$ cat config.mk
export PLATFORM = ihp-sg13g2
export DESIGN_NAME = booth_seq_controller
export DESIGN_NICKNAME = d
export VERILOG_FILES = /design/src/rtl/booth_seq_controller_pkg.sv /design/src/rtl/booth_step.sv /design/src/rtl/booth_seq_controller.sv
export SDC_FILE = /design/constraint.sdc
export NUM_CORES = 1
export LEC_CHECK = 0
export BUFFER_PORTS_ARGS = -buffer_cell sg13g2_buf_2
export CORE_UTILIZATION = 61
export CTS_CLUSTER_SIZE = 4
export DETAILED_ROUTE_END_ITERATION = 12
export PLACE_DENSITY = 0.9
export SYNTH_ARGS = -nofsm -noshare
export SYNTH_HDL_FRONTEND = slang
export SYNTH_SLANG_ARGS = --single-unit
$ cat constraint.sdc
create_clock -name clk -period 4 [get_ports clk]
set_clock_uncertainty 0.2 [all_clocks]
set_input_delay 0.8 -clock clk [delete_from_list [all_inputs] [get_ports clk]]
set_output_delay 0.8 -clock clk [all_outputs]
set_load 0.01 [all_outputs]
$ cat src/rtl/booth_seq_controller_pkg.sv
// rtl/booth_seq_controller_pkg.sv - shared state and Booth pair encodings for the sequential multiplier
package booth_seq_controller_pkg;

  typedef enum logic [1:0] {
    ST_IDLE = 2'd0,
    ST_RUN  = 2'd1,
    ST_DONE = 2'd2
  } state_e;

  localparam logic [1:0] BOOTH_NOP0 = 2'b00;
  localparam logic [1:0] BOOTH_ADD  = 2'b01;
  localparam logic [1:0] BOOTH_SUB  = 2'b10;
  localparam logic [1:0] BOOTH_NOP1 = 2'b11;

endpackage

$ cat src/rtl/booth_step.sv
// rtl/booth_step.sv - one radix-2 Booth recode/add/arith-shift step on the partial product
module booth_step
  import booth_seq_controller_pkg::*;
#(
  parameter int W = 4
) (
  input  logic [2*W+1:0] p_in,
  input  logic [W:0]     m,
  output logic [2*W+1:0] p_out
);

  logic [W:0] hi;
  logic [W:0] hi_sum;

  always_comb begin
    hi = p_in[2*W+1:W+1];
    case (p_in[1:0])
      BOOTH_ADD:  hi_sum = hi + m;
      BOOTH_SUB:  hi_sum = hi - m;
      BOOTH_NOP0: hi_sum = hi;
      BOOTH_NOP1: hi_sum = hi;
      default:    hi_sum = hi;
    endcase
    // Sign bit of the W+1-bit hi half is replicated into the vacated top bit.
    p_out = {hi_sum[W], hi_sum, p_in[W:1]};
  end

endmodule

$ cat src/rtl/booth_seq_controller.sv
// rtl/booth_seq_controller.sv - valid/ready sequencer running W Booth steps per signed multiply
module booth_seq_controller
  import booth_seq_controller_pkg::*;
#(
  parameter int W     = 4,
  parameter int CNT_W = 3
) (
  input  logic             clk,
  input  logic             rst,
  input  logic             in_valid,
  output logic             in_ready,
  input  logic [W-1:0]     in_a,
  input  logic [W-1:0]     in_x,
  output logic             out_valid,
  input  logic             out_ready,
  output logic [2*W-1:0]   out_p,
  output logic             busy
);

  state_e                state_q, state_d;
  logic [CNT_W-1:0]      cnt_q, cnt_d;
  logic [W:0]            m_q, m_d;
  logic [2*W+1:0]        p_q, p_d;
  logic [2*W-1:0]        out_p_q, out_p_d;
  logic [2*W+1:0]        p_step;

  booth_step #(.W(W)) u_step (
    .p_in  (p_q),
    .m     (m_q),
    .p_out (p_step)
  );

  always_comb begin
    state_d = state_q;
    cnt_d   = cnt_q;
    m_d     = m_q;
    p_d     = p_q;
    out_p_d = out_p_q;
    case (state_q)
      ST_IDLE: begin
        if (in_valid) begin
          m_d     = {in_a[W-1], in_a};
          p_d     = {{(W+1){1'b0}}, in_x, 1'b0};
          cnt_d   = '0;
          state_d = ST_RUN;
        end
      end
      ST_RUN: begin
        p_d   = p_step;
        cnt_d = cnt_q + 1'b1;
        if (cnt_q == CNT_W'(W - 1)) begin
          state_d = ST_DONE;
          // Product is captured once here so it survives the return to IDLE.
          out_p_d = p_step[2*W:1];
        end
      end
      ST_DONE: begin
        if (out_ready) begin
          state_d = ST_IDLE;
        end
      end
      default: state_d = ST_IDLE;
    endcase
  end

  always_ff @(posedge clk) begin
    if (rst) begin
      state_q <= ST_IDLE;
      cnt_q   <= '0;
      m_q     <= '0;
      p_q     <= '0;
      out_p_q <= '0;
    end else begin
      state_q <= state_d;
      cnt_q   <= cnt_d;
      m_q     <= m_d;
      p_q     <= p_d;
      out_p_q <= out_p_d;
    end
  end

  assign in_ready  = (state_q == ST_IDLE) && !rst;
  assign out_valid = (state_q == ST_DONE);
  assign out_p     = out_p_q;
  assign busy      = (state_q != ST_IDLE);

endmodule
==> impl_results.md, run 1 <==
- Outcome: finished clean
- HP Start: p_q[7]
- WL Metal2: between 2 and 3 mm
- HPWL Detailed: ~3.9 mm
- Clock tree buffer depth: 2
- Die width: between 100 and 150 um
- Worst setup path endpoint: in_ready
- Final Critical Period: 2020 ps
- Worst Setup Start Kind: input port
- P_int: between 0.0004 and 0.0005 W
- Die area: 10500 um2
- Gate power share: 10.4%
- Clock root buffer master: buf_2
- Core Rows: 17
- Max layer used: Metal4
- Yosys cell types: 30
- Min Hold Slack: between 100 and 150 ps
- Commonest non-fill, non-tap cell in the layout: buf_2
- Max VDD drop: 1340 uV
- # DRC: 0
- Wirelength per Cell: 20.3 um
- Layout cell share with drive strength beyond 1: 13.0%
- Grt ovf: 0
- Worst slew margin: 84.2%
- Initial antenna violation count: 0
- Max-cap violations: 0
- Sequential area share after synthesis: a little under half
- Worst Path Required: 3000 ps
- Reg-to-reg slack, setup: between 2000 and 2500 ps
- Switching Power: around 0.000091 W
- Fmax achieved: 494 MHz
- Pwr dens: 156 nW/um2
- Clock transition at the registers of the reported paths: 80 ps
- Final hold viol count: 0
- Primary FF master, synth: dfrbpq_1
- Fin. max-slew vios: 0
- Worst Hold Class: flip-flop to flip-flop
- Wire length on Metal4: 226 um
- Final setup fails: 0
- RSZ-0062 raised after global routing: no
- CTS tree: built
- Clock Latency Late Sink: 220 ps
- Avg Inst Size Synth: 15.0 um2
- Flops & latches, synth: 26
- Post-cts sizing count: 0
- Worst Setup End Kind: primary output
- Antenna Cells: 0
- Fin Setup TNS: 0 ps
- GRT Util Overall: 7.00%
- CTS Buf Count: 5
- Switching share of power: 18.2%
- R2r endpoint: out_p[6]
- First-pass GRT wire length: slightly above 8 mm
- Launch point of the worst reg-to-reg path: p_q[0]
- Leakage: 82.0 nW
- DRT antenna net count: 0
- DIE HEIGHT: between 100 and 150 um
- Post-CTS setup buffers: 0
- Core area: 4290 um2
- Critical path arrival: between 1000 and 1500 ps
- CTS Hold Buffers Added: 0
- IO Pins: 23
- Vias in the first global route: between 1000 and 1500
- Clk sink count: 26
- Well Taps: 0
- Cells on worst reg2reg path: 8
- Drt pass-1 iters: 4
- Drt total wl: 4.86 mm
- Max-fanout violation count: 0
- Final period utilization: 50.6%
- Port bufs: 22
- Vias: 1381
- Clock power share: 16.7%
- H-tree levels: 2
- DR iter-0 viols: 148
- Critical Path Start: rst
- Crit-path max FO: 2
- Nets: 251
- Initial Utilization: between 60 and 70%
- Flop pwr share: between 70 and 80%
- Largest net degree at the start of global routing: 9
- Global placer's final weighted congestion: a little over 0.5
- Critical path class: input port to primary output
- Post-Syn Area: 2770 um2
- Most frequent cells in the layout: buf_2 (27), dfrbpq_1 (26), tiehi (26), nand2_1 (21), nor2_1 (20)
- Area Overhead vs Synth: 15.2%
- Synthesized instance count: 184
- Vias/cell: 5.78
- DR WL Metal3: 1.75 mm
- Synthesis Warnings: 1
- Least-Margin Pin Slew: 396 ps
==> synth_stat cells (all sizes together), types with 4 or more instances <==
cell type / instances / area share (%)
a221oi: 4 / 2.1
or3: 5 / 2.4
and2: 9 / 2.9
mux2: 5 / 3.3
dfrbpq: 26 / 46
a22oi: 7 / 2.7
nor3: 5 / 1.6
nor2: 20 / 5.2
nand2b: 5 / 1.8
xor2: 4 / 2.1
nand2: 21 / 5.5
buf: 11 / 3.7
o21ai: 19 / 6.2
inv: 7 / 1.4
a21oi: 19 / 6.2
==> critical path: stages <==
cell,delay [ps]
buf_2,70
nor2_1,60
buf_2,90
==> state kept, by name (all words and copies together), names as in the netlist <==
signal and cells:
m_q 4, out_p 8, state_q 2, p_q 9, cnt_q 3
==> metrics by stage <==
step	instances	total power [W]	setup WS, ps	area, um2	util [%]
6_report	239	0.000497	1980	3190	74.4
2_1_floorplan	209	0.000408	1820	2950	-
4_1_cts	239	0.000496	1970	3190	74.4
5_1_grt	239	0.000514	1940	3190	74.4
3_5_place_dp	232	0.000421	1970	3130	73.1
3_3_place_gp	232	0.000418	1970	3130	73.1
==> power groups by stage <==
| stage | registers [W] | logic, W | clock network (W) |
|---|---|---|---|
| 2_1_floorplan | 0.000368 | 0.0000399 | 0 |
| 3_3_place_gp | 0.000370 | 0.0000487 | 0 |
| 3_5_place_dp | 0.000370 | 0.0000506 | 0 |
| 4_1_cts | 0.000362 | 0.0000509 | 0.0000833 |
| 5_1_grt | 0.000362 | 0.0000576 | 0.0000949 |
| 6_report | 0.000362 | 0.0000518 | 0.0000830 |
==> per-layer routing <==
| layer | vias to the layer above | global-route usage [%] |
|---|---|---|
| Metal1 | 732 | - |
| Metal2 | 602 | 20.5 |
| Metal3 | 47 | 8.91 |
| Metal4 | 0 | 0.280 |
| Metal5 | - | 0 |
==> worst min path at each step <==
stage | cells past startpoint | end | slack (ps)
finish | 2 | p_q[7] | 100
global route | 2 | p_q[7] | 130
CTS | 2 | p_q[7] | 110
detailed placement | 2 | p_q[7] | 80
global placement | 2 | p_q[7] | 80
floorplan | 2 | p_q[7] | 70
==> layout make-up <==
type	count	area (um2)
multi-input combinational	139	1350
sequential	26	1270
fill	204	1100
timing repair buffer	34	287
tie	26	189
clock buffer	5	45.4
inverter	7	38.1
clock inverter	2	10.9
==> cells by family after synthesis <==
logic type	share of synthesized area (%)
compound gates	17.8
xor+xnor	2.62
buf+inv	5.11
flops	46.0
mux	3.28
other cells	0.262
simple gates	25.0
(Power assumes the default switching activity.)
==> inputs of run 2 (changes only) <==
Settings changed: CORE_UTILIZATION 61 to 52, PLACE_DENSITY 0.9 to 0.82.
Clock period 4 ns to 1.7 ns, I/O delays scaled along.
==> run 2 against run 1 <==
  * Power grew 150%
  * Critical path type is now flip-flop to flip-flop
  * First-iteration DRC count down 10%
  * Register-to-register slack got worse by 2000 ps
  * Highest routed layer unchanged
  * Non-clock buffer count grew 5
  * Largest cell class unchanged
  * Die area up 11%
==> impl_results.md, run 2 (synthesis results as in run 1) <==
- Outcome: finished clean
- Post-Layout Cell Count: 244 (+2.1%)
- Fin area: 3270 um2 (+2.4%)
- Hold Path Depth: 2 (unchanged)
- Global placer's final weighted congestion: 0.490 (-3.6%)
- Commonest non-fill, non-tap cell in the layout: tiehi
- Vias/cell: 5.56 (-3.8%)
- Well Taps: 0 (unchanged)
- Clock root buffer master: buf_4
- Die width: 108 um (+5.5%)
- Layout cell share with drive strength beyond 1: 14.3% (+1.4 points)
- DIE HEIGHT: 108 um (+5.5%)
- Initial antenna violation count: 0 (unchanged)
- IO Pins: 23 (unchanged)
- Worst Hold Class: flip-flop to flip-flop
- Most flop-heavy register: p_q
- Area Overhead vs Synth: 18.0%
- Worst Setup End Kind: flip-flop
- Largest net degree at the start of global routing: 9 (unchanged)
- CTS Buf Count: 5 (unchanged)
- Final hold viol count: 0 (unchanged)
- Max reg flops: 9 (unchanged)
- Drt pass-1 iters: 4 (unchanged)
- Wire length on Metal4: 186 um (-18%)
- Fin. max-slew vios: 0 (unchanged)
- Wirelength per Cell: 19.7 um (-3.4%)
- First-pass GRT wire length: 7.97 mm (-2.1%)
- Total placed instance area: 3150 um2 (+0.46%)
- Final Util: 66.2% (-8.2 points)
- Clk sink count: 26 (unchanged)
- # DRC: 0 (unchanged)
- Critical path arrival: 1450 ps (+430 ps)
- Antenna Cells: 0 (unchanged)
- Die area: 11700 um2 (+11%)
- Core area: 4930 um2 (+15%)
- Crit-path max FO: 7 (+5)
- Critical path class: flip-flop to flip-flop
- Final period utilization: 92.8%
- Initial Utilization: 56.1% (-8.4 points)
- Max VDD drop: 2740 uV (+100%)
- Fmax achieved: 634 MHz
- Placed cell count: 234 (+0.86%)
- Port bufs: 22 (unchanged)
- Vias: 1356 (-1.8%)
- Grt ovf: 0 (unchanged)
- Least-Margin Pin Slew: 358 ps (-37.7 ps)
- Cells on worst reg2reg path: 9 (+1)
- CTS tree: built
- Worst Setup Start Kind: flip-flop
- Drt total wl: 4.80 mm (-1.3%)
- HPWL Detailed: 3.74 mm (-3.9%)
- DR iter-0 viols: 133 (-10%)
- Final setup fails: 0 (unchanged)
- CTS Hold Buffers Added: 0 (unchanged)
- Clock tree buffer depth: 2 (unchanged)
- Vias in the first global route: 1360 (-1.2%)
- Core Rows: 18 (+1)
- Fin Setup TNS: 0 ps (unchanged)
- DRT antenna net count: 0 (unchanged)
- DR WL Metal3: 1.92 mm (+9.6%)
- Most frequent cells in the layout: tiehi (26), dfrbpq_1 (25), buf_2 (24), nand2_1 (21), nor2_1 (20)
- Nets: 256 (+2.0%)
- Clock Latency Late Sink: 200 ps (-20 ps)
- Pre-CTS setup slack: 116 ps (-1860 ps)
- H-tree levels: 2 (unchanged)
- Worst slew margin: 85.7% (+1.5 points)
- Worst setup margin: 123 ps (-1850 ps)
- Leakage: 115 nW (+40%)
- Clock transition at the registers of the reported paths: 50 ps (-30 ps)
- GRT Util Overall: 6.29% (-0.71 points)
- Final Critical Period: 1580 ps
- Worst Path Required: 1570 ps (-1430 ps)
- Pwr dens: 377 nW/um2 (+140%)
- Max-fanout violation count: 0 (unchanged)
- WL Metal2: 2.69 mm (-6.7%)
- Max-cap violations: 0 (unchanged)
## run 2: changes by cell type in the layout (fill, tap and decap cells not counted)
| cell | previous run | this run |
|---|---|---|
| buf_1 | 12 | 15 |
| nor3_1 | 5 | 4 |
| buf_4 | 0 | 5 |
| dfrbpq_2 | 0 | 1 |
| dfrbpq_1 | 26 | 25 |
| nor3_2 | 0 | 1 |
| buf_2 | 27 | 24 |
## run 2: power by group
group / total, W / internal [W] / switching (W)
logic: 0.000122 / 0.0000543 / 0.0000674
registers: 0.000861 / 0.000847 / 0.0000139
clock network: 0.000248 / 0.000112 / 0.000135
## run 2: path summary, 6_finish.rpt
path	start	to	slack, ps
max	p_q[1]	p_q[6]	120
min	p_q[7]	p_q[7]	100
max reg2reg	p_q[1]	p_q[6]	120
min reg2reg	p_q[7]	p_q[7]	100
## run 2: worst max-delay path, cell delays in order (launching register included)
cell and delay (ps):
dfrbpq_1 250, nand2b_2 140, a21oi_1 70, a221oi_1 160, buf_2 130, buf_1 100
xor2_1 120, o21ai_1 70, xnor2_1 120, o21ai_1 100
## run 2: area by class of cell
cell class / count / area, um2
Clock buffer: 5 / 72.6
Clock inverter: 2 / 10.9
Fill cell: 265 / 1670
Inverter: 7 / 38.1
Multi-Input combinational cell: 139 / 1350
Sequential cell: 26 / 1280
Tie cell: 26 / 189
Timing Repair Buffer: 39 / 327
## run 2: what timing repair did
item	4_1_cts	5_1_grt
setup endpoints to repair	0	5
gates resized for setup	0	2
setup buffers	0	3
## run 2: metal layers
| layer | track usage [%] | part of all wire [%] | vias up |
|---|---|---|---|
| Metal4 | 0 | 3.9 | 0 |
| Metal5 | 0 | 0 | - |
| Metal3 | 8.98 | 40 | 42 |
| Metal2 | 17.2 | 56 | 564 |
| Metal1 | - | - | 750 |
## run 2: metrics by stage
stage,power (W),hold WS (ps)
floorplan,0.000960,72.1
global placement,0.000988,81.7
detailed placement,0.000990,89.4
CTS,0.00123,104
global route,0.00127,123
finish,0.00123,100
==> inputs of run 3 (changes only) <==
Settings changed: CELL_PAD_IN_SITES_DETAIL_PLACEMENT from default to 1, CELL_PAD_IN_SITES_GLOBAL_PLACEMENT from default to 2, CORE_UTILIZATION 52 to 33, GPL_TIMING_DRIVEN from default to 0, PLACE_DENSITY 0.82 to 0.8, SLEW_MARGIN from default to 0.
==> run 3 against run 2 <==
  * Sequential share of layout area fell by 1.7 points
  * Clock-buffer cell count did not move
  * First-iteration DRC count fell by 36%
  * Largest power group unchanged
  * Core utilization fell by 23 points
  * Combinational power rose by 16%
  * Clock power rose by 2%
  * Worst hold slack got worse by 35 ps
  * Sequential power barely moved
  * Die area rose by 37%
  * Register-to-register slack barely moved
  * Power rose by 1.8%
==> impl_results.md, run 3 (synthesis results as in run 1) <==
- Outcome: finished clean
- Flop pwr share: 68.6% (-1.4 points)
- P_int: 0.00102 W (+1.0%)
- Fin. max-slew vios: 0 (unchanged)
- CTS Hold Buffers Added: 0 (unchanged)
- Clock power share: 20.2% (about the same)
- Initial Utilization: 34.9% (-21 points)
- Well Taps: 0 (unchanged)
- Layout cell share with drive strength beyond 1: 16.0% (+1.7 points)
- Clock transition at the registers of the reported paths: 50 ps (about the same)
- Area Overhead vs Synth: 23.4%
- Critical Path Start: p_q[0]
- First-pass GRT wire length: 8.85 mm (+11%)
- Most frequent cells in the layout: tiehi (26), dfrbpq_1 (24), buf_2 (24), buf_1 (23), nand2_1 (21)
- Final period utilization: 93.1% (+0.31 points)
- Max reg flops: 9 (unchanged)
- Crit-path max cell delay: 210 ps (-40 ps)
- HPWL Detailed: 4.28 mm (+14%)
- CP Cell Sequence: nor2b_2 -> buf_8 -> or3_2 -> and4_1 -> a221oi_1 -> nand4_1 -> buf_2 -> xor2_1 -> a21oi_1
- Least-Margin Pin Slew: 220 ps (-138 ps)
- Initial antenna violation count: 0 (unchanged)
- Max-cap violations: 0 (unchanged)
- HP Start: rst
- Wirelength per Cell: 21.7 um (+10%)
- Launch point of the worst reg-to-reg path: p_q[0]
- Final Critical Period: 1580 ps (+5.24 ps)
- Vias in the first global route: 1482 (+9.0%)
- Crit-path max FO: 8 (+1)
- Slowest-stage cell, CP: dfrbpq_2
- Largest net degree at the start of global routing: 9 (unchanged)
- Critical path arrival: 1460 ps (about the same)
- H-tree levels: 2 (unchanged)
- Nets: 268 (+4.7%)
- GRT Util Overall: 5.05% (-1.2 points)
- DIE HEIGHT: 127 um (+17%)
- Cells on worst reg2reg path: 9 (unchanged)
- Port bufs: 21 (-4.5%)
- Most flop-heavy register: p_q
- Commonest non-fill, non-tap cell in the layout: tiehi
- Global placer's final weighted congestion: 0.485 (-1.1%)
- Die area: 16000 um2 (+37%)
- Core area: 7930 um2 (+61%)
- Worst Setup Start Kind: flip-flop
- Antenna Cells: 0 (unchanged)
- Pwr Total: 0.00125 W (+1.8%)
- Metal4 global-route usage: 0% (unchanged)
- Crit path max-delay family: simple AND/OR/NAND/NOR gates
- Worst Setup End Kind: flip-flop
- Max VDD drop: 2500 uV (-8.7%)
- Clock tree buffer depth: 2 (unchanged)
- Final setup fails: 0 (unchanged)
- Hold Path Depth: 2 (unchanged)
- Switching share of power: 18.2% (+0.63 points)
- Max-fanout violation count: 0 (unchanged)
- Total placed instance area: 3210 um2 (+1.8%)
- Grt ovf: 0 (unchanged)
- Switching Power: 0.000228 W (+5.5%)
- Worst slew margin: 91.2% (+5.5 points)
- Core Rows: 23 (+5)
- DRT antenna net count: 0 (unchanged)
- Critical path class: flip-flop to flip-flop
- Critical path depth in cells: 9 (unchanged)
- DR iter-0 viols: 85 (-36%)
- Clock Latency Late Sink: 200 ps (about the same)
- CTS tree: built
- Clk sink count: 26 (unchanged)
- Worst Path Buf+Inv: 2 (unchanged)
- Grt Metal2 use: 13.0% (-4.2 points)
- GR peak layer: Metal2
- Fin Setup TNS: 0 ps (unchanged)
- Fmax achieved: 632 MHz (-0.33%)
- Final hold viol count: 0 (unchanged)
- Vias/cell: 5.34 (-3.9%)
- Gate power share: 11.2% (+1.3 points)
- Fin area: 3420 um2 (+4.6%)
- Worst Hold Class: input port to flip-flop
- Pwr dens: 367 nW/um2 (-2.7%)
- Final Util: 43.1% (-23 points)
- Drt pass-1 iters: 3 (-1)
- Drt total wl: 5.55 mm (+16%)
- Vias: 1367 (+0.81%)
- RSZ-0062 raised after global routing: yes
- CTS Buf Count: 5 (unchanged)
- Worst Path Required: 1580 ps (about the same)
- Die width: 127 um (+17%)
- Clock root buffer master: buf_4
- Metal3 usage: 7.79% (-1.2 points)
- Leakage: 271 nW (+140%)
- IO Pins: 23 (unchanged)
- # DRC: 0 (unchanged)
[run 3: cell count changes in the layout (fill, tap and decap cells not counted)]
| cell | before | now |
|---|---|---|
| buf_4 | 5 | 6 |
| dfrbpq_1 | 25 | 24 |
| dfrbpq_2 | 1 | 2 |
| buf_8 | 0 | 3 |
| buf_1 | 15 | 23 |
| nand2b_1 | 4 | 3 |
| nand2b_2 | 1 | 2 |
[run 3: final timing paths]
path,to,slack (ps)
setup / recovery,out_p[6],120
hold / removal,out_p[3],70
hold reg to reg,out_p[2],100
setup reg to reg,out_p[6],120
[run 3: metal layers]
metal | wire, um | part of all wire, %
Metal4 | 21 | 0.38
Metal3 | 2240 | 40
Metal2 | 3290 | 59
Metal5 | 0 | 0
[run 3: layout make-up]
| cell class | instances | area [um2] |
|---|---|---|
| buffer | 11 | 103 |
| clock buffer | 5 | 72.6 |
| clock inverter | 2 | 10.9 |
| fill | 583 | 4510 |
| inverter | 7 | 38.1 |
| multi-input combinational | 139 | 1360 |
| sequential | 26 | 1280 |
| tie | 26 | 189 |
| timing repair buffer | 40 | 367 |
[run 3: metrics by stage]
stage	std cells	hold WS (ps)	setup WS, ps
2_1_floorplan	209	72.1	156
3_3_place_gp	230	86.2	-55.2
3_5_place_dp	239	90.5	-137
4_1_cts	250	57.8	6.08
5_1_grt	256	55.7	-20.6
6_report	256	65.6	118
[run 3: worst reg2reg max path, delay by kind of cell (launching register included)]
family	cells	stage delay (ps)
AOI/OAI and AO/OA	2	220
DFF	1	210
xor gates and xnor gates	1	100
buffers and inverters	2	200
and+or+nand+nor	4	530
[run 3: power groups by stage]
stage | clock network (W) | registers (W) | logic, W
after floorplan | 0 | 0.000867 | 0.0000938
after CTS | 0.000264 | 0.000858 | 0.000132
after detailed placement | 0 | 0.000870 | 0.000130
after global placement | 0 | 0.000870 | 0.000124
final | 0.000253 | 0.000859 | 0.000141
after global routing | 0.000292 | 0.000859 | 0.000158
[run 3: repair_timing]
action / CTS / global route
pin swaps: 2 / 7
endpoints found under the setup margin: 4 / 7
setup buffers: 4 / 6
resized for setup: 2 / 9
